This run uses the ASAP7 PDK with modified .lib files. The gates' delay, capacitance and power values were changed, so the results differ from those of the original ASAP7. The other PDK files (.lef, .gds, wire RC) are unchanged.

--- src/rtl/uart_tx.sv ---
`default_nettype none
// ============================================================================
// Module   : uart_tx
// Purpose  : 8-bit UART transmitter; start, 8 data bits LSB first, parity, stop.
// Revision : 1.0 - initial release
// ============================================================================
module uart_tx #(
    parameter int   CLKS_PER_BIT = 16,
    parameter logic PARITY_ODD   = 1'b0
) (
    input  logic       clk,
    input  logic       reset,
    input  logic [7:0] TxData,
    input  logic       tx_start,
    output logic       TxD,
    output logic       tx_busy,
    output logic       tx_done
);

    localparam int               c_cnt_w    = (CLKS_PER_BIT > 1) ? $clog2(CLKS_PER_BIT) : 1;
    localparam logic [c_cnt_w-1:0] c_cnt_last = c_cnt_w'(CLKS_PER_BIT - 1);

    localparam logic [2:0] c_idle   = 3'd0;
    localparam logic [2:0] c_start  = 3'd1;
    localparam logic [2:0] c_data   = 3'd2;
    localparam logic [2:0] c_parity = 3'd3;
    localparam logic [2:0] c_stop   = 3'd4;

    logic [2:0]         r_state;
    logic [c_cnt_w-1:0] r_cnt;
    logic [2:0]         r_idx;
    logic [7:0]         r_data;
    logic               r_txd;
    logic               r_busy;
    logic               r_done;

    logic [2:0]         w_state_next;
    logic [c_cnt_w-1:0] w_cnt_next;
    logic [2:0]         w_idx_next;
    logic [7:0]         w_data_next;
    logic               w_bit_end;
    logic               w_txd_next;
    logic               w_busy_next;
    logic               w_done_next;

    assign w_bit_end = (r_cnt == c_cnt_last);

    // Outputs are registered from next-state values so TxD changes on the
    // same edge that changes state, with no combinational path from inputs.
    always_ff @(posedge clk) begin
        if (!reset) begin
            r_state <= c_idle;
            r_cnt   <= '0;
            r_idx   <= 3'd0;
            r_data  <= 8'd0;
            r_txd   <= 1'b1;
            r_busy  <= 1'b0;
            r_done  <= 1'b0;
        end else begin
            r_state <= w_state_next;
            r_cnt   <= w_cnt_next;
            r_idx   <= w_idx_next;
            r_data  <= w_data_next;
            r_txd   <= w_txd_next;
            r_busy  <= w_busy_next;
            r_done  <= w_done_next;
        end
    end

    always_comb begin
        w_state_next = r_state;
        w_cnt_next   = r_cnt;
        w_idx_next   = r_idx;
        w_data_next  = r_data;
        case (r_state)
            c_idle: begin
                w_cnt_next = '0;
                if (tx_start) begin
                    w_state_next = c_start;
                    w_data_next  = TxData;
                end
            end
            c_start, c_data, c_parity, c_stop: begin
                w_cnt_next = w_bit_end ? '0 : r_cnt + 1'b1;
                if (w_bit_end) begin
                    case (r_state)
                        c_start: begin
                            w_state_next = c_data;
                            w_idx_next   = 3'd0;
                        end
                        c_data: begin
                            w_idx_next = r_idx + 3'd1;
                            if (r_idx == 3'd7) begin
                                w_state_next = c_parity;
                            end
                        end
                        c_parity: w_state_next = c_stop;
                        default:  w_state_next = c_idle;
                    endcase
                end
            end
            default: begin
                w_state_next = c_idle;
                w_cnt_next   = '0;
            end
        endcase
    end

    always_comb begin
        w_txd_next = 1'b1;
        case (w_state_next)
            c_start:  w_txd_next = 1'b0;
            c_data:   w_txd_next = w_data_next[w_idx_next];
            c_parity: w_txd_next = (^w_data_next) ^ PARITY_ODD;
            default:  w_txd_next = 1'b1;
        endcase
        w_busy_next = (w_state_next != c_idle);
        w_done_next = (r_state == c_stop) && (w_state_next == c_idle);
    end

    assign TxD     = r_txd;
    assign tx_busy = r_busy;
    assign tx_done = r_done;

endmodule
`default_nettype wire

--- config.mk ---
export PLATFORM = asap7
export DESIGN_NAME = uart_tx
export DESIGN_NICKNAME = d
export VERILOG_FILES = /design/src/rtl/uart_tx.sv
export SDC_FILE = /design/constraint.sdc
export NUM_CORES = 1
export LEC_CHECK = 0
export BUFFER_PORTS_ARGS = -buffer_cell BUFx2_ASAP7_75t_R
export CAP_MARGIN = 20
export CORE_UTILIZATION = 40
export CORNER = WC
export CTS_BUF_LIST = BUFx8_ASAP7_75t_R
export CTS_CLUSTER_SIZE = 12
export DETAILED_ROUTE_END_ITERATION = 12
export MAX_ROUTING_LAYER = M5
export PLACE_DENSITY_LB_ADDON = 0.3
export SETUP_SLACK_MARGIN = 5.0
export SYNTH_ARGS = -nofsm -noshare
export SYNTH_HDL_FRONTEND = slang
export SYNTH_SLANG_ARGS = --single-unit
export WC_NLDM_LIB_FILES = /design/modified/asap7sc7p5t_AO_RVT_SS_nldm_211120.lib /design/modified/asap7sc7p5t_INVBUF_RVT_SS_nldm_220122.lib /design/modified/asap7sc7p5t_OA_RVT_SS_nldm_211120.lib /design/modified/asap7sc7p5t_SIMPLE_RVT_SS_nldm_211120.lib /design/modified/asap7sc7p5t_SEQ_RVT_SS_nldm_220123.lib
--- constraint.sdc ---
# times in ps, capacitances in fF
create_clock -name clk -period 1080 [get_ports clk]
set_clock_uncertainty 5 [all_clocks]
set_input_delay 0 -clock clk [delete_from_list [all_inputs] [get_ports clk]]
set_output_delay 0 -clock clk [all_outputs]
set_load 3 [all_outputs]
--- asap7_excerpts/config.mk ---
# Some lines of asap7/config.mk
# A value set with ?= is a default, which the design's own settings replace.
export DONT_USE_CELLS          = *x1p*_ASAP7* *xp*_ASAP7*
export DONT_USE_CELLS          += SDF* ICG*
export IO_PLACER_H             ?= M4
export IO_PLACER_V             ?= M5
export MIN_ROUTING_LAYER       ?= M2
export MIN_CLK_ROUTING_LAYER   ?= M4
export MAX_ROUTING_LAYER       ?= M7
--- asap7_excerpts/tech.lef ---
# Some lines of asap7/lef/asap7_tech_1x_201209.lef
LAYER M1
  TYPE ROUTING ;
  DIRECTION VERTICAL ;
  PITCH 0.036 ;
  WIDTH 0.018 ;
END M1
LAYER M2
  TYPE ROUTING ;
  DIRECTION HORIZONTAL ;
  WIDTH 0.018 ;
  PITCH 0.045 0.036 ;
END M2
LAYER M3
  TYPE ROUTING ;
  DIRECTION VERTICAL ;
  PITCH 0.036 ;
  WIDTH 0.018 ;
END M3
LAYER M4
  TYPE ROUTING ;
  DIRECTION HORIZONTAL ;
  PITCH 0.048 ;
  WIDTH 0.024 ;
END M4
LAYER M5
  TYPE ROUTING ;
  DIRECTION VERTICAL ;
  PITCH 0.048 ;
  WIDTH 0.024 ;
END M5
LAYER M6
  TYPE ROUTING ;
  DIRECTION HORIZONTAL ;
  PITCH 0.064 ;
  WIDTH 0.032 ;
END M6
LAYER M7
  TYPE ROUTING ;
  DIRECTION VERTICAL ;
  PITCH 0.064 ;
  WIDTH 0.032 ;
  TYPE ROUTING ;
  DIRECTION VERTICAL ;
END M7
# Some lines of asap7/lef/asap7sc7p5t_28_R_1x_220121a.lef
SITE asap7sc7p5t
  CLASS CORE ;
  SIZE 0.054 BY 0.270 ;
END asap7sc7p5t
--- asap7_excerpts/setRC.tcl ---
# Some lines of asap7/setRC.tcl
# Resistance in kohm and capacitance in fF, per um of wire. Final timing uses extracted values instead.
set_layer_rc -layer M2 -resistance 4.62311E-02 -capacitance 1.84542E-01
set_layer_rc -layer M3 -resistance 3.63251E-02 -capacitance 1.53955E-01
set_layer_rc -layer M4 -resistance 2.03083E-02 -capacitance 1.89434E-01
set_layer_rc -layer M5 -resistance 1.93005E-02 -capacitance 1.71593E-01
set_layer_rc -layer M6 -resistance 1.18619E-02 -capacitance 1.76146E-01
set_layer_rc -layer M7 -resistance 1.25311E-02 -capacitance 1.47030E-01
set_wire_rc -signal -resistance 3.23151E-02 -capacitance 1.73323E-01
set_wire_rc -clock -resistance 5.13971E-02 -capacitance 1.44549E-01
--- asap7_excerpts/modified/cells.lib ---
/* modified .lib (not the original values) */
/* Excerpt of the modified library that the flow read. Cells: for some kinds of gate, the type with
   the most instances after synthesis of the first run. Some cells of the worst setup path after
   layout of the first run are included. Delay tables are given for some arcs of that path, cut to
   the rows and columns near its slews and loads. Further tables are examples, with their first few
   index points only. Units and nominal conditions, the same in each file, are given once. Other
   cells, attributes and tables are omitted. */
/* /design/modified/asap7sc7p5t_AO_RVT_SS_nldm_211120.lib (modified) */
library (asap7sc7p5t_AO_RVT_SS_nldm_211120) {
  delay_model : table_lookup;
  capacitive_load_unit (1,ff);
  leakage_power_unit : "1pW";
  time_unit : "1ps";
  voltage_unit : "1V";
  nom_voltage : 0.63;
  lu_table_template (delay_template_7x7_x1) {
    variable_1 : input_net_transition;
    variable_2 : total_output_net_capacitance;
  }
  cell (AO211x2_ASAP7_75t_R) {
    area : 0.23328;
    pin (Y) {
      direction : output;
      function : "(A1 * A2) + (B) + (C)";
      timing () {
        related_pin : "A2";
        timing_sense : positive_unate;
        timing_type : combinational;
        cell_rise (delay_template_7x7_x1) {
          index_1 ("5, 10, 20");
          index_2 ("1.44, 2.88");
          values ( \
            "25.5395, 29.6525", \
            "26.3949, 30.5336", \
            "28.0962, 32.2523" \
          );
        }
      }
    }
    pin (A1) {
      direction : input;
      capacitance : 0.96164;
      rise_capacitance : 0.951309;
      fall_capacitance : 0.96164;
    }
    pin (A2) {
      direction : input;
      capacitance : 0.905135;
      rise_capacitance : 0.899994;
      fall_capacitance : 0.905135;
    }
    pin (B) {
      direction : input;
      capacitance : 0.875522;
      rise_capacitance : 0.865845;
      fall_capacitance : 0.875522;
    }
    pin (C) {
      direction : input;
      capacitance : 0.920811;
      rise_capacitance : 0.920811;
      fall_capacitance : 0.918455;
    }
  }
  cell (AO21x1_ASAP7_75t_R) {
    area : 0.08748;
    leakage_power () {
      value : 2233.8;
    }
    pin (Y) {
      direction : output;
      function : "(A1 * A2) + (B)";
    }
    pin (A1) {
      direction : input;
      capacitance : 0.586537;
      rise_capacitance : 0.586537;
      fall_capacitance : 0.578048;
    }
    pin (A2) {
      direction : input;
      capacitance : 0.602207;
      rise_capacitance : 0.601936;
      fall_capacitance : 0.602207;
    }
    pin (B) {
      direction : input;
      capacitance : 0.603221;
      rise_capacitance : 0.598889;
      fall_capacitance : 0.603221;
    }
  }
}
/* /design/modified/asap7sc7p5t_INVBUF_RVT_SS_nldm_220122.lib (modified) */
library (asap7sc7p5t_INVBUF_RVT_SS_nldm_211120) {
  lu_table_template (delay_template_7x7_x1) {
    variable_1 : input_net_transition;
    variable_2 : total_output_net_capacitance;
  }
  cell (BUFx2_ASAP7_75t_R) {
    area : 0.0729;
    leakage_power () {
      value : 2225.36;
    }
    pin (Y) {
      direction : output;
      function : "A";
      timing () {
        related_pin : "A";
        timing_sense : positive_unate;
        timing_type : combinational;
        cell_rise (delay_template_7x7_x1) {
          index_1 ("5, 10, 20");
          index_2 ("1.44, 2.88");
          values ( \
            "22.9427, 27.9225", \
            "24.7259, 29.7281", \
            "28.1032, 33.0602" \
          );
        }
      }
    }
    pin (A) {
      direction : input;
      capacitance : 0.38494;
      rise_capacitance : 0.38494;
      fall_capacitance : 0.384845;
    }
  }
  cell (INVx1_ASAP7_75t_R) {
    area : 0.04374;
    leakage_power () {
      value : 792.017;
    }
    pin (Y) {
      direction : output;
      function : "!A";
      timing () {
        related_pin : "A";
        timing_sense : negative_unate;
        timing_type : combinational;
        cell_rise (delay_template_7x7_x1) {
          index_1 ("5, 10, 20");
          index_2 ("0.72, 1.44");
          values ( \
            "10.4328, 15.3545", \
            "12.2908, 17.2464", \
            "15.9705, 21.0302" \
          );
        }
      }
    }
    pin (A) {
      direction : input;
      capacitance : 0.578766;
      rise_capacitance : 0.578766;
      fall_capacitance : 0.578112;
    }
  }
}
/* /design/modified/asap7sc7p5t_OA_RVT_SS_nldm_211120.lib (modified) */
library (asap7sc7p5t_OA_RVT_SS_nldm_211120) {
  lu_table_template (delay_template_7x7_x1) {
    variable_1 : input_net_transition;
    variable_2 : total_output_net_capacitance;
  }
  cell (OA211x2_ASAP7_75t_R) {
    area : 0.11664;
    pin (Y) {
      direction : output;
      function : "(A1 * B * C) + (A2 * B * C)";
      timing () {
        related_pin : "A1";
        timing_sense : positive_unate;
        timing_type : combinational;
        cell_fall (delay_template_7x7_x1) {
          index_1 ("5, 10");
          index_2 ("1.44, 2.88");
          values ( \
            "28.7621, 32.3579", \
            "29.4793, 33.0808" \
          );
        }
      }
    }
    pin (A1) {
      direction : input;
      capacitance : 0.36654;
      rise_capacitance : 0.364544;
      fall_capacitance : 0.36654;
    }
    pin (A2) {
      direction : input;
      capacitance : 0.389936;
      rise_capacitance : 0.389936;
      fall_capacitance : 0.389572;
    }
    pin (B) {
      direction : input;
      capacitance : 0.295603;
      rise_capacitance : 0.295603;
      fall_capacitance : 0.291547;
    }
    pin (C) {
      direction : input;
      capacitance : 0.303876;
      rise_capacitance : 0.303876;
      fall_capacitance : 0.298298;
    }
  }
  cell (OA21x2_ASAP7_75t_R) {
    area : 0.10206;
    leakage_power () {
      value : 3543.87;
    }
    pin (Y) {
      direction : output;
      function : "(A1 * B) + (A2 * B)";
    }
    pin (A1) {
      direction : input;
      capacitance : 0.415534;
      rise_capacitance : 0.411748;
      fall_capacitance : 0.415534;
    }
    pin (A2) {
      direction : input;
      capacitance : 0.439768;
      rise_capacitance : 0.439768;
      fall_capacitance : 0.439137;
    }
    pin (B) {
      direction : input;
      capacitance : 0.430602;
      rise_capacitance : 0.430602;
      fall_capacitance : 0.425693;
    }
  }
}
/* /design/modified/asap7sc7p5t_SIMPLE_RVT_SS_nldm_211120.lib (modified) */
library (asap7sc7p5t_SIMPLE_RVT_SS_nldm_211120) {
  lu_table_template (delay_template_7x7_x1) {
    variable_1 : input_net_transition;
    variable_2 : total_output_net_capacitance;
  }
  power_lut_template (power_template_7x7_x1) {
    variable_1 : input_transition_time;
    variable_2 : total_output_net_capacitance;
  }
  cell (AND2x2_ASAP7_75t_R) {
    area : 0.08748;
    leakage_power () {
      value : 2552.06;
    }
    pin (Y) {
      direction : output;
      function : "(A * B)";
      internal_power () {
        related_pin : "B";
        rise_power (power_template_7x7_x1) {
          index_1 ("5, 10, 20");
          index_2 ("1.44, 2.88");
          values ( \
            "0.206884, 0.215898", \
            "0.204353, 0.212771", \
            "0.199063, 0.206858" \
          );
        }
      }
    }
    pin (A) {
      direction : input;
      capacitance : 0.456446;
      rise_capacitance : 0.456446;
      fall_capacitance : 0.445897;
    }
    pin (B) {
      direction : input;
      capacitance : 0.500196;
      rise_capacitance : 0.499686;
      fall_capacitance : 0.500196;
    }
  }
  cell (AND3x1_ASAP7_75t_R) {
    area : 0.08748;
    pin (Y) {
      direction : output;
      function : "(A * B * C)";
      timing () {
        related_pin : "A";
        timing_sense : positive_unate;
        timing_type : combinational;
        cell_fall (delay_template_7x7_x1) {
          index_1 ("20, 40, 80");
          index_2 ("0.72, 1.44");
          values ( \
            "17.6456, 20.4001", \
            "21.7535, 24.5965", \
            "26.9207, 29.9236" \
          );
        }
      }
    }
    pin (A) {
      direction : input;
      capacitance : 0.559641;
      rise_capacitance : 0.557987;
      fall_capacitance : 0.559641;
    }
    pin (B) {
      direction : input;
      capacitance : 0.521356;
      rise_capacitance : 0.521356;
      fall_capacitance : 0.512024;
    }
    pin (C) {
      direction : input;
      capacitance : 0.52055;
      rise_capacitance : 0.52055;
      fall_capacitance : 0.509415;
    }
  }
  cell (NAND2x1_ASAP7_75t_R) {
    area : 0.08748;
    leakage_power () {
      value : 1346.27;
    }
    pin (Y) {
      direction : output;
      function : "(!A) + (!B)";
      timing () {
        related_pin : "A";
        timing_sense : negative_unate;
        timing_type : combinational;
        cell_rise (delay_template_7x7_x1) {
          index_1 ("5, 10");
          index_2 ("0.72, 1.44, 2.88");
          values ( \
            "10.7183, 14.1169, 20.771", \
            "11.8956, 15.3234, 22.0051" \
          );
        }
      }
    }
    pin (A) {
      direction : input;
      capacitance : 0.869405;
      rise_capacitance : 0.869405;
      fall_capacitance : 0.838875;
    }
    pin (B) {
      direction : input;
      capacitance : 0.868977;
      rise_capacitance : 0.868891;
      fall_capacitance : 0.868977;
    }
  }
  cell (NOR2x1_ASAP7_75t_R) {
    area : 0.08748;
    leakage_power () {
      value : 2475.13;
    }
    pin (Y) {
      direction : output;
      function : "(!A * !B)";
    }
    pin (A) {
      direction : input;
      capacitance : 0.770968;
      rise_capacitance : 0.748735;
      fall_capacitance : 0.770968;
    }
    pin (B) {
      direction : input;
      capacitance : 0.783636;
      rise_capacitance : 0.783636;
      fall_capacitance : 0.782223;
    }
  }
  cell (NOR3x1_ASAP7_75t_R) {
    area : 0.16038;
    pin (Y) {
      direction : output;
      function : "(!A * !B * !C)";
      timing () {
        related_pin : "C";
        timing_sense : negative_unate;
        timing_type : combinational;
        cell_rise (delay_template_7x7_x1) {
          index_1 ("5, 10, 20, 40");
          index_2 ("0.72, 1.44, 2.88");
          values ( \
            "12.9163, 16.3148, 23.0704", \
            "14.0824, 17.5078, 24.2831", \
            "15.9726, 19.4165, 26.1852", \
            "18.5978, 22.3588, 29.3036" \
          );
        }
      }
    }
    pin (A) {
      direction : input;
      capacitance : 1.01405;
      rise_capacitance : 1.01405;
      fall_capacitance : 1.0102;
    }
    pin (B) {
      direction : input;
      capacitance : 0.982975;
      rise_capacitance : 0.953504;
      fall_capacitance : 0.982975;
    }
    pin (C) {
      direction : input;
      capacitance : 0.945977;
      rise_capacitance : 0.910733;
      fall_capacitance : 0.945977;
    }
  }
  cell (OR2x2_ASAP7_75t_R) {
    area : 0.08748;
    leakage_power () {
      value : 2624.8;
    }
    pin (Y) {
      direction : output;
      function : "(A) + (B)";
    }
    pin (A) {
      direction : input;
      capacitance : 0.501416;
      rise_capacitance : 0.492522;
      fall_capacitance : 0.501416;
    }
    pin (B) {
      direction : input;
      capacitance : 0.51603;
      rise_capacitance : 0.51603;
      fall_capacitance : 0.514964;
    }
  }
  cell (OR4x1_ASAP7_75t_R) {
    area : 0.10206;
    pin (Y) {
      direction : output;
      function : "(A) + (B) + (C) + (D)";
      timing () {
        related_pin : "D";
        timing_sense : positive_unate;
        timing_type : combinational;
        cell_fall (delay_template_7x7_x1) {
          index_1 ("40, 80");
          index_2 ("0.72, 1.44, 2.88");
          values ( \
            "59.7472, 65.7562, 75.3391", \
            "64.9552, 71.0408, 80.6586" \
          );
        }
      }
    }
    pin (A) {
      direction : input;
      capacitance : 0.587227;
      rise_capacitance : 0.587227;
      fall_capacitance : 0.58424;
    }
    pin (B) {
      direction : input;
      capacitance : 0.540473;
      rise_capacitance : 0.53369;
      fall_capacitance : 0.540473;
    }
    pin (C) {
      direction : input;
      capacitance : 0.536204;
      rise_capacitance : 0.527824;
      fall_capacitance : 0.536204;
    }
    pin (D) {
      direction : input;
      capacitance : 0.556443;
      rise_capacitance : 0.546208;
      fall_capacitance : 0.556443;
    }
  }
  cell (XNOR2x2_ASAP7_75t_R) {
    area : 0.16038;
    leakage_power () {
      value : 5149.54;
    }
    pin (Y) {
      direction : output;
      function : "(A * B) + (!A * !B)";
      timing () {
        related_pin : "A";
        timing_sense : positive_unate;
        timing_type : combinational;
        when : "B";
        cell_rise (delay_template_7x7_x1) {
          index_1 ("5, 10");
          index_2 ("1.44, 2.88");
          values ( \
            "31.5814, 37.4097", \
            "32.892, 38.7224" \
          );
        }
      }
      internal_power () {
        related_pin : "B";
        when : "!A";
        rise_power (power_template_7x7_x1) {
          index_1 ("5, 10, 20");
          index_2 ("1.44, 2.88");
          values ( \
            "0.36436, 0.369559", \
            "0.361026, 0.366115", \
            "0.357737, 0.362856" \
          );
        }
      }
    }
    pin (A) {
      direction : input;
      capacitance : 0.956322;
      rise_capacitance : 0.95546;
      fall_capacitance : 0.956322;
    }
    pin (B) {
      direction : input;
      capacitance : 0.910318;
      rise_capacitance : 0.910318;
      fall_capacitance : 0.820067;
    }
  }
}
/* /design/modified/asap7sc7p5t_SEQ_RVT_SS_nldm_220123.lib (modified) */
library (asap7sc7p5t_SEQ_RVT_SS_nldm_220123) {
  lu_table_template (delay_template_7x7) {
    variable_1 : input_net_transition;
    variable_2 : total_output_net_capacitance;
  }
  power_lut_template (passive_power_template_7x1) {
    variable_1 : input_transition_time;
  }
  cell (DFFHQNx1_ASAP7_75t_R) {
    area : 0.2916;
    leakage_power () {
      value : 3400.1;
    }
    pin (QN) {
      direction : output;
      function : "IQN";
      timing () {
        related_pin : "CLK";
        timing_sense : non_unate;
        timing_type : rising_edge;
        cell_fall (delay_template_7x7) {
          index_1 ("10, 20, 40");
          index_2 ("2.88, 5.76, 11.52");
          values ( \
            "62.6627, 75.6133, 96.8252", \
            "65.1171, 78.0728, 99.2474", \
            "69.7619, 82.72, 103.933" \
          );
        }
      }
    }
    pin (CLK) {
      direction : input;
      capacitance : 0.379642;
      rise_capacitance : 0.379582;
      fall_capacitance : 0.379642;
      internal_power () {
        when : "(!D * !QN)";
        fall_power (passive_power_template_7x1) {
          index_1 ("5, 10");
          values ( \
            "0.776239, 0.772622" \
          );
        }
      }
    }
    pin (D) {
      direction : input;
      capacitance : 0.446017;
      rise_capacitance : 0.446017;
      fall_capacitance : 0.440858;
    }
    ff (IQN,IQNN) {
      clocked_on : "CLK";
      next_state : "!D";
    }
  }
}
Results with the modified .lib:
Word-level counts from Yosys, hierarchy flattened --
Cells that the tools add are included.
Word-level totals: register bits 21, input port bits 11, output and inout bits 3, logic and storage cells 41
Cells by class: add/subtract/negate cells 2, magnitude comparators 1, equal/unequal tests 9, mux-type cells 13, bitwise logic cells 2, reduce and logical (&&, ||, !) cells 7
Operator list (number):
- 8-bit 2-to-1 mux | 2
- 3-bit 2-to-1 mux | 5
- 3-bit by 2-bit == test with 1-bit output (second input constant) | 4
- 3-bit case mux with 2 select lines | 2
- 3-bit case mux with 3 select lines | 1
- 8-bit parity | 1
- 3-bit by 1-bit == test with 1-bit output (second input constant) | 2
- 3-bit == test (second input constant) | 2
- 3-bit logical NOT | 2
- 4-bit by 1-bit adder with 4-bit output (second input constant) | 1
- 4-bit == test (second input constant) | 1
- 3-bit by 4-bit < comparator with 1-bit output (second input constant) | 1
- 4-bit OR reduction | 1
- 3-bit by 1-bit adder with 3-bit output (second input constant) | 1
- 1-bit binary-select mux with 3-bit select | 1
- 1-bit case mux with 3 select lines | 1
- 3-bit nonzero test | 1
- 3-bit OR reduction | 1
- 1-bit inverter | 2
- 1-bit logical AND | 1
- 1-bit 2-to-1 mux | 1

Depth between registers and ports, before layout --
Gate-level depths: netlist of the first run.
word-level depth 7, gate-level depth with buffers 9, depth with buffers taken out 7

Worst setup path before layout of the first run --
Ideal clock, no wire load.
path kind reg-to-reg, from register r_cnt[0], to register r_txd, in the netlist TxD, setup time 18.5 ps, arrival 343.0 ps, required time 1056.5 ps, slack 713.5 ps, stages on the path, launching flop included 10, path buffers 2, period minus slack after synthesis 366.5 ps, cell sequence DFFHQNx1 > OR4x1 > BUFx6f > OR4x1 > AO22x2 > BUFx12f > AND3x1 > OA211x2 > NOR3x1 > AO211x2
Between the ends: longest elaborated chain between the ends 6, elaborated cells on any way between the ends 11, those cells by class eq/ne: 4; mux: 7
RTL lines:
- start: declaration | RTL line 30 | logic [c_cnt_w-1:0] r_cnt;
- start signal: assignment | RTL line 61 | r_cnt <= w_cnt_next;
- 4-bit == test (*) | RTL line 46 | assign w_bit_end = (r_cnt == c_cnt_last);
- 3-bit 2-to-1 mux | RTL line 85 | if (w_bit_end) begin
- 3-bit 2-to-1 mux | RTL line 75 | case (r_state)
- 1-bit binary-select mux with 3-bit select | RTL line 113 | c_data: w_txd_next = w_data_next[w_idx_next];
- 1-bit 2-to-1 mux (implied by the code) | RTL line 113
- 1-bit case mux with 3 select lines (*) | RTL line 111 | case (w_state_next)
- end signal: assignment | RTL line 64 | r_txd <= w_txd_next;
- end: declaration | RTL line 33 | logic r_txd;
Mark *: on every way between the ends. The rest lies on a longest branch, timed or not. The select of a mux whose other input is x is not followed. A chain may end at the register's enable or synchronous reset.

Final worst setup path of the first run --
Same ends and word-level chain as after synthesis.

Cells and area after synthesis of the first run, for the excerpt's cell types --
Cells by type:
- DFFHQNx1 | number 21, total area 6.124 µm²
- INVx1 | number 13, total area 0.569 µm²
- XNOR2x2 | number 12, total area 1.925 µm²
- AND2x2 | number 12, total area 1.050 µm²
- NOR2x1 | number 12, total area 1.050 µm²
- AO21x1 | number 10, total area 0.875 µm²
- NAND2x1 | number 9, total area 0.787 µm²
- AND3x1 | number 8, total area 0.700 µm²
- OA21x2 | number 6, total area 0.612 µm²
- OR2x2 | number 4, total area 0.350 µm²
- BUFx2 | number 4, total area 0.292 µm²
- OA211x2 | number 3, total area 0.350 µm²
- OR4x1 | number 2, total area 0.204 µm²
- AO211x2 | number 1, total area 0.233 µm²
- NOR3x1 | number 1, total area 0.160 µm²
- types not in the excerpt (14) | number 27, total area 3.412 µm²
- total | number 145, total area 18.692 µm²

Slew, load and delay along the final worst setup path of the first run --
Loads are pin plus wire capacitance. Wire resistance can move a delay away from a plain table lookup.
Start of the path: path kind reg-to-reg, launch clock arrival 57.0 ps
Arc by arc:
- DFFHQNx1 | pins CLK->QN, edges rise->fall, input wire delay 0.0 ps, slew at the input 19.5 ps, fanout 5, output load 3.73 fF, cell delay 68.7 ps, arrival at the output 125.7 ps
- OR4x1 | pins B->Y, edges fall->fall, input wire delay 0.2 ps, slew at the input 43.9 ps, fanout 9, output load 6.39 fF, cell delay 92.0 ps, arrival at the output 217.9 ps
- OR4x1 | pins D->Y, edges fall->fall, input wire delay 1.0 ps, slew at the input 77.2 ps, fanout 1, output load 0.65 fF, cell delay 64.0 ps, arrival at the output 282.9 ps
- AO22x2 | pins A2->Y, edges fall->fall, input wire delay 0.0 ps, slew at the input 21.0 ps, fanout 9, output load 6.92 fF, cell delay 39.9 ps, arrival at the output 322.9 ps
- AND3x1 | pins A->Y, edges fall->fall, input wire delay 1.3 ps, slew at the input 32.0 ps, fanout 1, output load 0.41 fF, cell delay 18.9 ps, arrival at the output 343.1 ps
- OA211x2 | pins A1->Y, edges fall->fall, input wire delay 0.0 ps, slew at the input 7.0 ps, fanout 1, output load 0.97 fF, cell delay 27.9 ps, arrival at the output 371.0 ps
- NOR3x1 | pins C->Y, edges fall->rise, input wire delay 0.1 ps, slew at the input 12.8 ps, fanout 1, output load 1.07 fF, cell delay 16.3 ps, arrival at the output 387.3 ps
- AO211x2 | pins A2->Y, edges rise->rise, input wire delay 0.1 ps, slew at the input 19.6 ps, fanout 1, output load 0.48 fF, cell delay 25.3 ps, arrival at the output 412.7 ps
End of the path: arrival 412.7 ps, required time 1121.7 ps, slack 709.0 ps

Results with the modified .lib:
==> qor.txt, run 1 <==
Ratio of cells with drive above 1 in the final layout - 43.98%
Initial core utilization - 40.70%
DIE AREA - 78.06 sq um
CTS tree - done
Reg clk slew, reported paths - 21 ps
Die X - 8.835 um
Post-synth ARST share - 0%
Via count - 1171
Combinational power share - 16.5%
CP arrival - 413 ps
Post-route ant nets - 0
Sequential cell area fraction in the yosys report - 32.76%
Io pins - 14
Share of power burned in the clock network - 27.1%
Power, Total - 58.62 uW
Library cells used by synthesis - 29
DP HPWL - 211.6 um
Top-count cell post-synth - DFFHQNx1
Hold crit path type - in2reg
Top post-synthesis cells by count - 21 x DFFHQNx1, 13 x INVx1, 12 x AND2x2, 12 x NOR2x1, 12 x XNOR2x2
Grt ovf - 0
Max Cap Violations - 0
Critical R2R Launch - r_cnt[0]
Clock Latency Late Sink - 57 ps
Final WL - 274 um
Crit end category - register
Max-Slew Margin vs Limit - 47.01%
Setup bufs post-CTS - 0
Number of port buffers - 13
CTS Buf Count - 3
Status - finished, final reports clean
Fmax - 2695 MHz
Critical setup path kind - reg2reg
Flop pwr share - 56.4%
Pin count of the biggest net entering global routing - 21
NumNets Final - 178
Pleak - 343.3 nW
Compound-Gate Fraction of Synth Area - 17.78%
Setup TNS Final - 0 ps
Adder-Cell Fraction of Synth Area - 0%
Initial DRT Pass Iterations - 2
Pwr Density - 2706 nW/um^2
# rows - 25
Setup-failing EPs final - 0
Final period util - 34.35%
Ys Warns - 1
Post-Layout Cell Count - 216
Initial DRC Count - 25
CORE AREA - 45.93 sq um
Simple-gate area share of the yosys netlist - 28.00%
Mapped Cells - 145
Switching share of power - 14.68%
Post-cts gate resize count - 0
Min-delay src - tx_start
Layout area overhead - 15.91%
Vias per std cell - 5.421
Main combinational cell family by area after synthesis - simple AND/OR/NAND/NOR gates
Actual slew at the worst max-slew pin - 169.6 ps
Tot GR Track Use - 6.380%
Worst path cell trace - OR4x1, OR4x1, AO22x2, AND3x1, OA211x2, NOR3x1, AO211x2
Hold buffers post-CTS - 12
CP max-delay cell - OR4x1
Yosys top cell area share - 32.76%
Fin. Hold Viols - 0
CTS root buffer - BUFx8
Dominant cell type by area after synthesis - DFFHQNx1
Clk buf depth - 2
Cell total after placement - 200
Final min period - 371.0 ps
Dpl cell area - 20.22 sq um
DRC violations left - 0
Crit path launch type - register
Final GP Congestion - 0.4966
H-Tree Depth - 1
Avg WL per Cell - 1.269 um
Vias in the first global route - 1218
Syn Nets - 156
Synthesized area - 18.69 sq um
Post-route cell area - 21.67 sq um
WP data required - 1122 ps
Ranking of synthesized cells by area - DFFHQNx1 33%, XNOR2x2 10%, AND2x2 5.6%, NOR2x1 5.6%, AO21x1 4.7%
Seq cells post-synth - 21
Cell mode on critical path - OR4x1
Slew Viols, Final - 0
Syn_area_per_cell - 0.1289 sq um
Crit. Startpoint - r_cnt[0]
Top FF cell, synth - DFFHQNx1
Chip Height - 8.835 um
VDD IR-drop max - 661.0 uV
Switching power total - 8.604 uW
Cell Int Power - 49.67 uW
CTS Sinks - 21
XOR/XNOR Fraction of Synth Area - 13.73%
RSZ-0062 raised after global routing - false
First-pass GRT wire length - 497 um
Slowest stage delay, CP - 92 ps
Crit Path Max Fanout - 9
ANT cells - 0
-- worst paths after layout --
| kind | depth (start not counted) | slack (ps) | endpoint |
|---|---|---|---|
| setup / recovery | 7 | 709 | TxD |
| hold / removal | 4 | 4 | r_state[0] |
| setup reg to reg | 7 | 709 | TxD |
| hold reg to reg | 2 | 60 | r_cnt[3] |
-- placed cells by master, fill, tap and decap left out --
cell / instances
AND2x2: 12
AND2x4: 1
AND3x1: 8
AND4x1: 2
AO211x2: 1
AO21x1: 10
AO22x2: 1
AO32x1: 1
AOI211x1: 1
AOI21x1: 4
BUFx2: 25
BUFx8: 3
DFFHQNx1: 21
INVx1: 14
NAND2x1: 9
NOR2x1: 12
NOR3x1: 1
OA211x2: 3
OA21x2: 6
OAI21x1: 3
OR2x2: 4
OR3x1: 4
OR4x1: 2
OR4x2: 1
OR5x1: 1
XNOR2x2: 12
XOR2x2: 4
-- sequential cells by signal, summed over array words and instances (netlist names) --
register,cells
r_data,8
r_cnt,4
r_idx,3
r_state,3
TxD,1
tx_busy,1
tx_done,1
-- worst max-delay path, delay by kind of cell (launching register included) --
family,cells,cell delay (ps)
AOI/OAI and AO/OA,3,93
and+or+nand+nor,4,191
DFF,1,69
-- through the flow --
stage                     utilization, %  setup slack, ps  hold slack (ps)
after CTS                          47.17            708.6            3.656
after detailed placement           44.03            706.5            35.87
after global placement             44.03            710.5            36.31
after floorplan                        -            713.5            1.724
after global routing               47.17            699.0            8.176
final                              47.17            709.0            4.246
-- kinds of logic after synthesis --
logic type      Yosys count
simple gates             57
compound gates           30
flops                    21
buf+inv                  21
xor+xnor                 16
-- power groups by stage --
stage / Combinational (mW) / Sequential [mW] / Clock, mW
after CTS: 0.00969 / 0.0331 / 0.0162
final: 0.00965 / 0.0331 / 0.0159
after floorplan: 0.00770 / 0.0340 / 0
after global routing: 0.0101 / 0.0331 / 0.0167
after global placement: 0.00888 / 0.0340 / 0
after detailed placement: 0.00895 / 0.0340 / 0
-- metal layers --
layer / wire [um] / up-vias / global-route usage, %
M1: - / 519 / -
M2: 116 / 603 / 10.77
M3: 131 / 41 / 9.729
M4: 17 / 8 / 1.331
M5: 9 / 0 / 1.953
M6: 0 / 0 / -
M7: 0 / - / -
-- layout make-up --
type,instances,area [sq um]
clock buffers,3,0.5249
fillers,230,24.26
well taps,50,1.458
clock inverters,1,0.04374
repair buffers,25,1.823
inverters,13,0.5686
flip-flops and latches,21,6.124
multi-input cells,103,11.12
Note: power is estimated with default switching activity, not from simulation.
==> run 2, diff against run 1 <==
- clock period: 1080 -> 340 ps (I/O delays scaled with it)
Results with the modified .lib:
==> qor.txt, run 2 (same netlist as run 1, synthesis figures left out) <==
Status - finished, violations left
Violated checks - negative setup slack
Pwr Density - 8194 nW/um^2 (+200%)
Max-Slew Margin vs Limit - 69.45% (+22 points)
M3 Use GR - 11.66% (+1.9 points)
Layout area overhead - 22.77%
Fin. Hold Viols - 0 (unchanged)
M2 Track Usage GR - 9.995% (-0.78 points)
Clock Latency Late Sink - 58 ps (about the same)
Tot GR Track Use - 6.616% (+0.24 points)
Clk buf depth - 2 (unchanged)
DP HPWL - 237.8 um (+12%)
CP arrival - 396 ps (-17 ps)
Final period util - 101.6% (+67 points)
Hold crit path type - in2reg
Top flop regs - r_data x8, r_cnt x4
Ratio of cells with drive above 1 in the final layout - 46.86% (+2.9 points)
M4 Track Usage GR - 1.384% (+0.053 points)
CORE AREA - 45.93 sq um (unchanged)
Hold Path Depth - 3 (-1)
Setup-failing EPs final - 1 (+1)
Slew Viols, Final - 0 (unchanged)
CTS tree - done
Die X - 8.835 um (unchanged)
Crit Path Max Fanout - 8 (-1)
DIE AREA - 78.06 sq um (unchanged)
Fmax - 2894 MHz (+7.4%)
Pleak - 386.6 nW (+13%)
Top reg by flops - r_data
WP data required - 391 ps (-731 ps)
Worst setup margin - -5.545 ps (-714.5 ps)
Io pins - 14 (unchanged)
Crit path launch type - register
Initial core utilization - 40.70% (unchanged)
Setup bufs post-CTS - 0 (unchanged)
Vias in the first global route - 1247 (+2.4%)
CP max-delay cell - OR4x2
Via count - 1260 (+7.6%)
WHS - 7.173 ps (+2.927 ps)
Final WL - 299 um (+9.1%)
Power, Total - 188.1 uW (+220%)
Pin count of the biggest net entering global routing - 21 (unchanged)
Max reg flops - 8 (unchanged)
CTS root buffer - BUFx8
Actual slew at the worst max-slew pin - 97.75 ps (-71.80 ps)
Worst R2R Path Depth - 8 (+1)
# rows - 25 (unchanged)
ANT cells - 0 (unchanged)
Reg clk slew, reported paths - 21 ps (about the same)
First-pass GRT wire length - 516 um (+3.8%)
Crit end category - register
Critical path buffers and inverters - 1 (+1)
VDD IR-drop max - 2837 uV (+330%)
DRC violations left - 0 (unchanged)
Commonest cells after routing, fill and taps aside - 25 x BUFx2, 21 x DFFHQNx1, 14 x INVx1
Worst path cell trace - OR4x2, OR4x1, AO22x2, BUFx6f, NOR2x1, OA211x2, NOR3x1, AO211x2
Post-route ant nets - 0 (unchanged)
Most common cell after layout, fill and taps aside - BUFx2
Fillers - 243 (+5.7%)
RSZ-0062 raised after global routing - true
Final GP Congestion - 0.5228 (+5.3%)
CTS Sinks - 21 (unchanged)
CTS Buf Count - 3 (unchanged)
Avg WL per Cell - 1.329 um (+4.8%)
Most Crowded Layer GR - M3
Max Cap Violations - 0 (unchanged)
NumNets Final - 187 (+5.1%)
Final min period - 345.5 ps (-25.45 ps)
H-Tree Depth - 1 (unchanged)
Initial DRT Pass Iterations - 2 (unchanged)
Vias per std cell - 5.600 (+3.3%)
WP depth - 8 (+1)
Worst path top cell family by delay - simple AND/OR/NAND/NOR gates
Grt ovf - 0 (unchanged)
Critical setup path kind - reg2reg
Chip Height - 8.835 um (unchanged)
Initial DRC Count - 30 (+20%)
Number of port buffers - 13 (unchanged)
Slowest stage delay, CP - 82 ps (-9 ps)
-- run 2: what timing repair did --
action	in CTS	in global routing
endpoints found under the setup margin	2	2
pin swaps	1	1
gates cloned	1	0
endpoints found under the hold margin	12	0
resized for setup	1	0
hold buffers	12	0
-- run 2: worst register-to-register path: cells and delay by family, from the launching register on --
| family | cells | stage delay, ps |
|---|---|---|
| simple gates | 4 | 163 |
| flops | 1 | 61 |
| buf+inv | 1 | 30 |
| compound gates | 3 | 85 |
-- run 2: per-stage QoR --
step	setup slack, ps	area (sq um)	util [%]	setup TNS, ps	std cells
2_1_floorplan	-18.06	18.69	-	-18.06	145
3_3_place_gp	-13.53	21.39	46.57	-13.53	208
3_5_place_dp	-19.43	21.39	46.57	-19.43	208
4_1_cts	-7.528	22.95	49.97	-7.528	225
5_1_grt	-11.26	22.95	49.97	-11.26	225
6_report	-5.545	22.95	49.97	-5.545	225
-- run 2: area by class of cell --
type	instances	area, sq um	share of cell area, %
multi-input combinational	104	11.24	48.98
sequential	21	6.124	26.68
timing repair buffer	33	2.989	13.02
tap	50	1.458	6.353
inverter	13	0.5686	2.478
clock buffer	3	0.5249	2.287
clock inverter	1	0.04374	0.1906
-- run 2: worst paths after layout --
check,from,to,slack [ps]
worst max-delay path,r_cnt[2],TxD,-6
worst min-delay path,reset,tx_done,7
worst max register to register,r_cnt[2],TxD,-6
worst min register to register,r_data[0],r_data[0],63
-- run 2: layer usage --
metal | up-vias | routed length [um]
M3 | 33 | 154
M7 | - | 0
M6 | 0 | 0
M2 | 678 | 123
M1 | 540 | -
M5 | 0 | 7
M4 | 9 | 14
-- run 2: power by group --
part | switching, mW | total [mW] | internal (mW)
clock | 0.0158 | 0.0507 | 0.0349
sequential | 0.00149 | 0.105 | 0.103
combinational | 0.0108 | 0.0325 | 0.0214
total | 0.0281 | 0.188 | 0.160
==> run 3, diff against run 2 <==
- ABC_AREA: unset -> 1
- CORE_UTILIZATION: 40 -> 50
Results with the modified .lib:
==> qor.txt, run 3 <==
Status - finished, final reports clean
Number of port buffers - 13 (unchanged)
Sequential cell area fraction in the yosys report - 26.75% (-6.0 points)
CP max-delay cell - DFFHQNx1
Pwr Density - 7909 nW/um^2 (-3.5%)
Crit path launch type - register
Final period util - 88.94% (-13 points)
Slowest stage delay, CP - 75 ps (-8 ps)
Cell mode on critical path - INVx1
Top-count cell post-synth - OAI21x1
Mapped Cells - 206 (+42%)
Dominant cell type by area after synthesis - DFFHQNx1
CTS Buf Count - 3 (unchanged)
CTS root buffer - BUFx8
Clock Latency Late Sink - 59 ps (about the same)
Top FF cell, synth - DFFHQNx1
Fillers - 251 (+3.3%)
DRC violations left - 0 (unchanged)
Post-synth ARST share - 0% (unchanged)
Ys Warns - 1 (unchanged)
Critical setup path kind - reg2reg
Ranking of synthesized cells by area - DFFHQNx1 27%, OAI21x1 25%, NOR2x1 16%, INVx1 6.9%, NAND2x1 6.9%
Yosys top cell area share - 26.75% (-6.0 points)
Multi-input gate area - 14.42 sq um (+28%)
Setup bufs post-CTS - 0 (unchanged)
Grt ovf - 0 (unchanged)
Critical R2R Launch - r_state[1]
Reg area - 6.124 sq um (unchanged)
Reg clk slew, reported paths - 22 ps (about the same)
Fin. Hold Viols - 0 (unchanged)
Initial DRT Pass Iterations - 2 (unchanged)
CP arrival - 345 ps (-52 ps)
Fin util - 62.10% (+12 points)
Actual slew at the worst max-slew pin - 203.1 ps (+105.3 ps)
Syn Nets - 217 (+39%)
Switching share of power - 21.44% (+6.5 points)
DIE AREA - 76.84 sq um (-1.6%)
Max reg flops - 8 (unchanged)
Min-delay src - TxData[2]
Cell Int Power - 167.0 uW (+4.7%)
Power, Total - 213.1 uW (+13%)
Initial core utilization - 52.76% (+12 points)
# rows - 24 (-4.0%)
CORE AREA - 43.39 sq um (-5.5%)
NumNets Final - 250 (+34%)
Hold crit path type - in2reg
Crit. Startpoint - r_state[1]
Vias per std cell - 5.682 (+1.5%)
Worst path cell trace - INVx1, OR3x1, NAND2x1, INVx1, NOR2x1, INVx1, AOI21x1, OR2x2
Flop pwr share - 49.9% (-5.8 points)
Io pins - 14 (unchanged)
Chip Height - 8.766 um (-0.78%)
Worst path top cell family by delay - simple AND/OR/NAND/NOR gates
Layout area overhead - 17.70%
Critical path buffers and inverters - 3 (+2)
Final GP Congestion - 0.5181 (-0.90%)
WHS - 12.41 ps (+5.234 ps)
Via count - 1625 (+29%)
FF-to-FF End - tx_busy
Synthesized area - 22.89 sq um (+22%)
Setup-failing EPs final - 0 (-1)
Final min period - 302.4 ps (-43.15 ps)
Worst reg-to-reg setup slack - 38 ps (+43 ps)
ANT cells - 0 (unchanged)
Hold endpoint - r_data[2]
Crit end category - register
Top post-synthesis cells by count - 49 x OAI21x1, 41 x NOR2x1, 36 x INVx1, 21 x DFFHQNx1, 18 x NAND2x1
Pleak - 394.7 nW (+2.1%)
Worst R2R Path Depth - 8 (unchanged)
Hold Path Depth - 5 (+2)
H-Tree Depth - 1 (unchanged)
Clk buf depth - 2 (unchanged)
Hold buffers post-CTS - 19 (+7)
Post-cts gate resize count - 0 (-1)
Initial DRC Count - 25 (-17%)
CTS tree - done
Syn_area_per_cell - 0.1111 sq um (-14%)
VDD IR-drop max - 2158 uV (-24%)
Final WL - 340 um (+14%)
Most common cell after layout, fill and taps aside - OAI21x1
CTS Sinks - 21 (unchanged)
RSZ-0062 raised after global routing - false
Pin count of the biggest net entering global routing - 19 (-9.5%)
WP data required - 382 ps (-8 ps)
Ratio of cells with drive above 1 in the final layout - 25.63% (-21 points)
Max-Slew Margin vs Limit - 36.53% (-33 points)
Max Cap Violations - 0 (unchanged)
Setup TNS Final - 0 ps (+5.545 ps)
Crit Path Max Fanout - 6 (-2)
Seq cells post-synth - 21 (unchanged)
Avg WL per Cell - 1.189 um (-11%)
Slew Viols, Final - 0 (unchanged)
Share of power burned in the clock network - 25.2% (-1.8 points)
DP HPWL - 262.4 um (+10%)
Commonest cells after routing, fill and taps aside - 49 x OAI21x1, 41 x NOR2x1, 36 x INVx1
Post-route ant nets - 0 (unchanged)
Vias in the first global route - 1572 (+26%)
Top reg by flops - r_data
Top flop regs - r_data x8, r_cnt x4
Library cells used by synthesis - 23 (-21%)
Fmax - 3307 MHz (+14%)
Switching power total - 45.70 uW (+63%)
Die X - 8.766 um (-0.78%)
Combinational power share - 24.9% (+7.6 points)
Tot GR Track Use - 8.009% (+1.4 points)
First-pass GRT wire length - 633 um (+23%)
## run 3: layout make-up
class	instances	share of cell area, %
multi-input cells	141	53.52
flip-flops and latches	21	22.73
repair buffers	35	10.28
inverters	37	6.061
well taps	48	5.195
clock buffers	3	1.948
clock inverters	1	0.2706
## run 3: per-stage QoR
step / instances / worst slack (ps) / instance area, sq um
after floorplan: 206 / 49.55 / 22.89
after global placement: 263 / 43.25 / 24.96
after detailed placement: 263 / 36.16 / 24.96
after CTS: 286 / 37.21 / 26.94
after global routing: 286 / 22.56 / 26.94
final: 286 / 37.60 / 26.94
## run 3: per-layer routing
| layer | wire (um) | track usage (%) | vias up |
|---|---|---|---|
| M7 | 0 | - | - |
| M6 | 0 | - | 0 |
| M5 | 4 | 1.178 | 0 |
| M4 | 22 | 1.662 | 8 |
| M3 | 162 | 11.87 | 48 |
| M2 | 151 | 15.00 | 858 |
| M1 | - | - | 711 |
## run 3: worst register-to-register path: stages (launching register included)
cell,delay [ps]
DFFHQNx1,75
INVx1,33
OR3x1,52
NAND2x1,18
INVx1,18
NOR2x1,21
INVx1,20
AOI21x1,16
OR2x2,34
## run 3: power groups by stage
stage / Sequential [mW] / Clock, mW / Combinational [mW]
2_1_floorplan: 0.109 / 0 / 0.0429
3_3_place_gp: 0.109 / 0 / 0.0492
3_5_place_dp: 0.109 / 0 / 0.0495
4_1_cts: 0.106 / 0.0543 / 0.0533
5_1_grt: 0.106 / 0.0559 / 0.0560
6_report: 0.106 / 0.0537 / 0.0531
## run 3: worst max path at each step
stage	to	slack, ps	depth (start not counted)
finish	tx_busy	38	8
global route	tx_busy	23	8
CTS	tx_busy	37	8
detailed placement	tx_busy	36	8
global placement	tx_busy	43	8
floorplan	TxD	50	12
## run 3: kinds of logic (layout without fill, tap and decap cells)
| family | count (synthesis) | count (layout) | synth area share (%) |
|---|---|---|---|
| AO/OA/AOI/OAI | 60 | 60 | 30.83 |
| AND/OR/NAND/NOR | 80 | 80 | 31.46 |
| buffers and inverters | 44 | 76 | 10.25 |
| XOR/XNOR | 1 | 1 | 0.7006 |
| flip-flops | 21 | 21 | 26.75 |
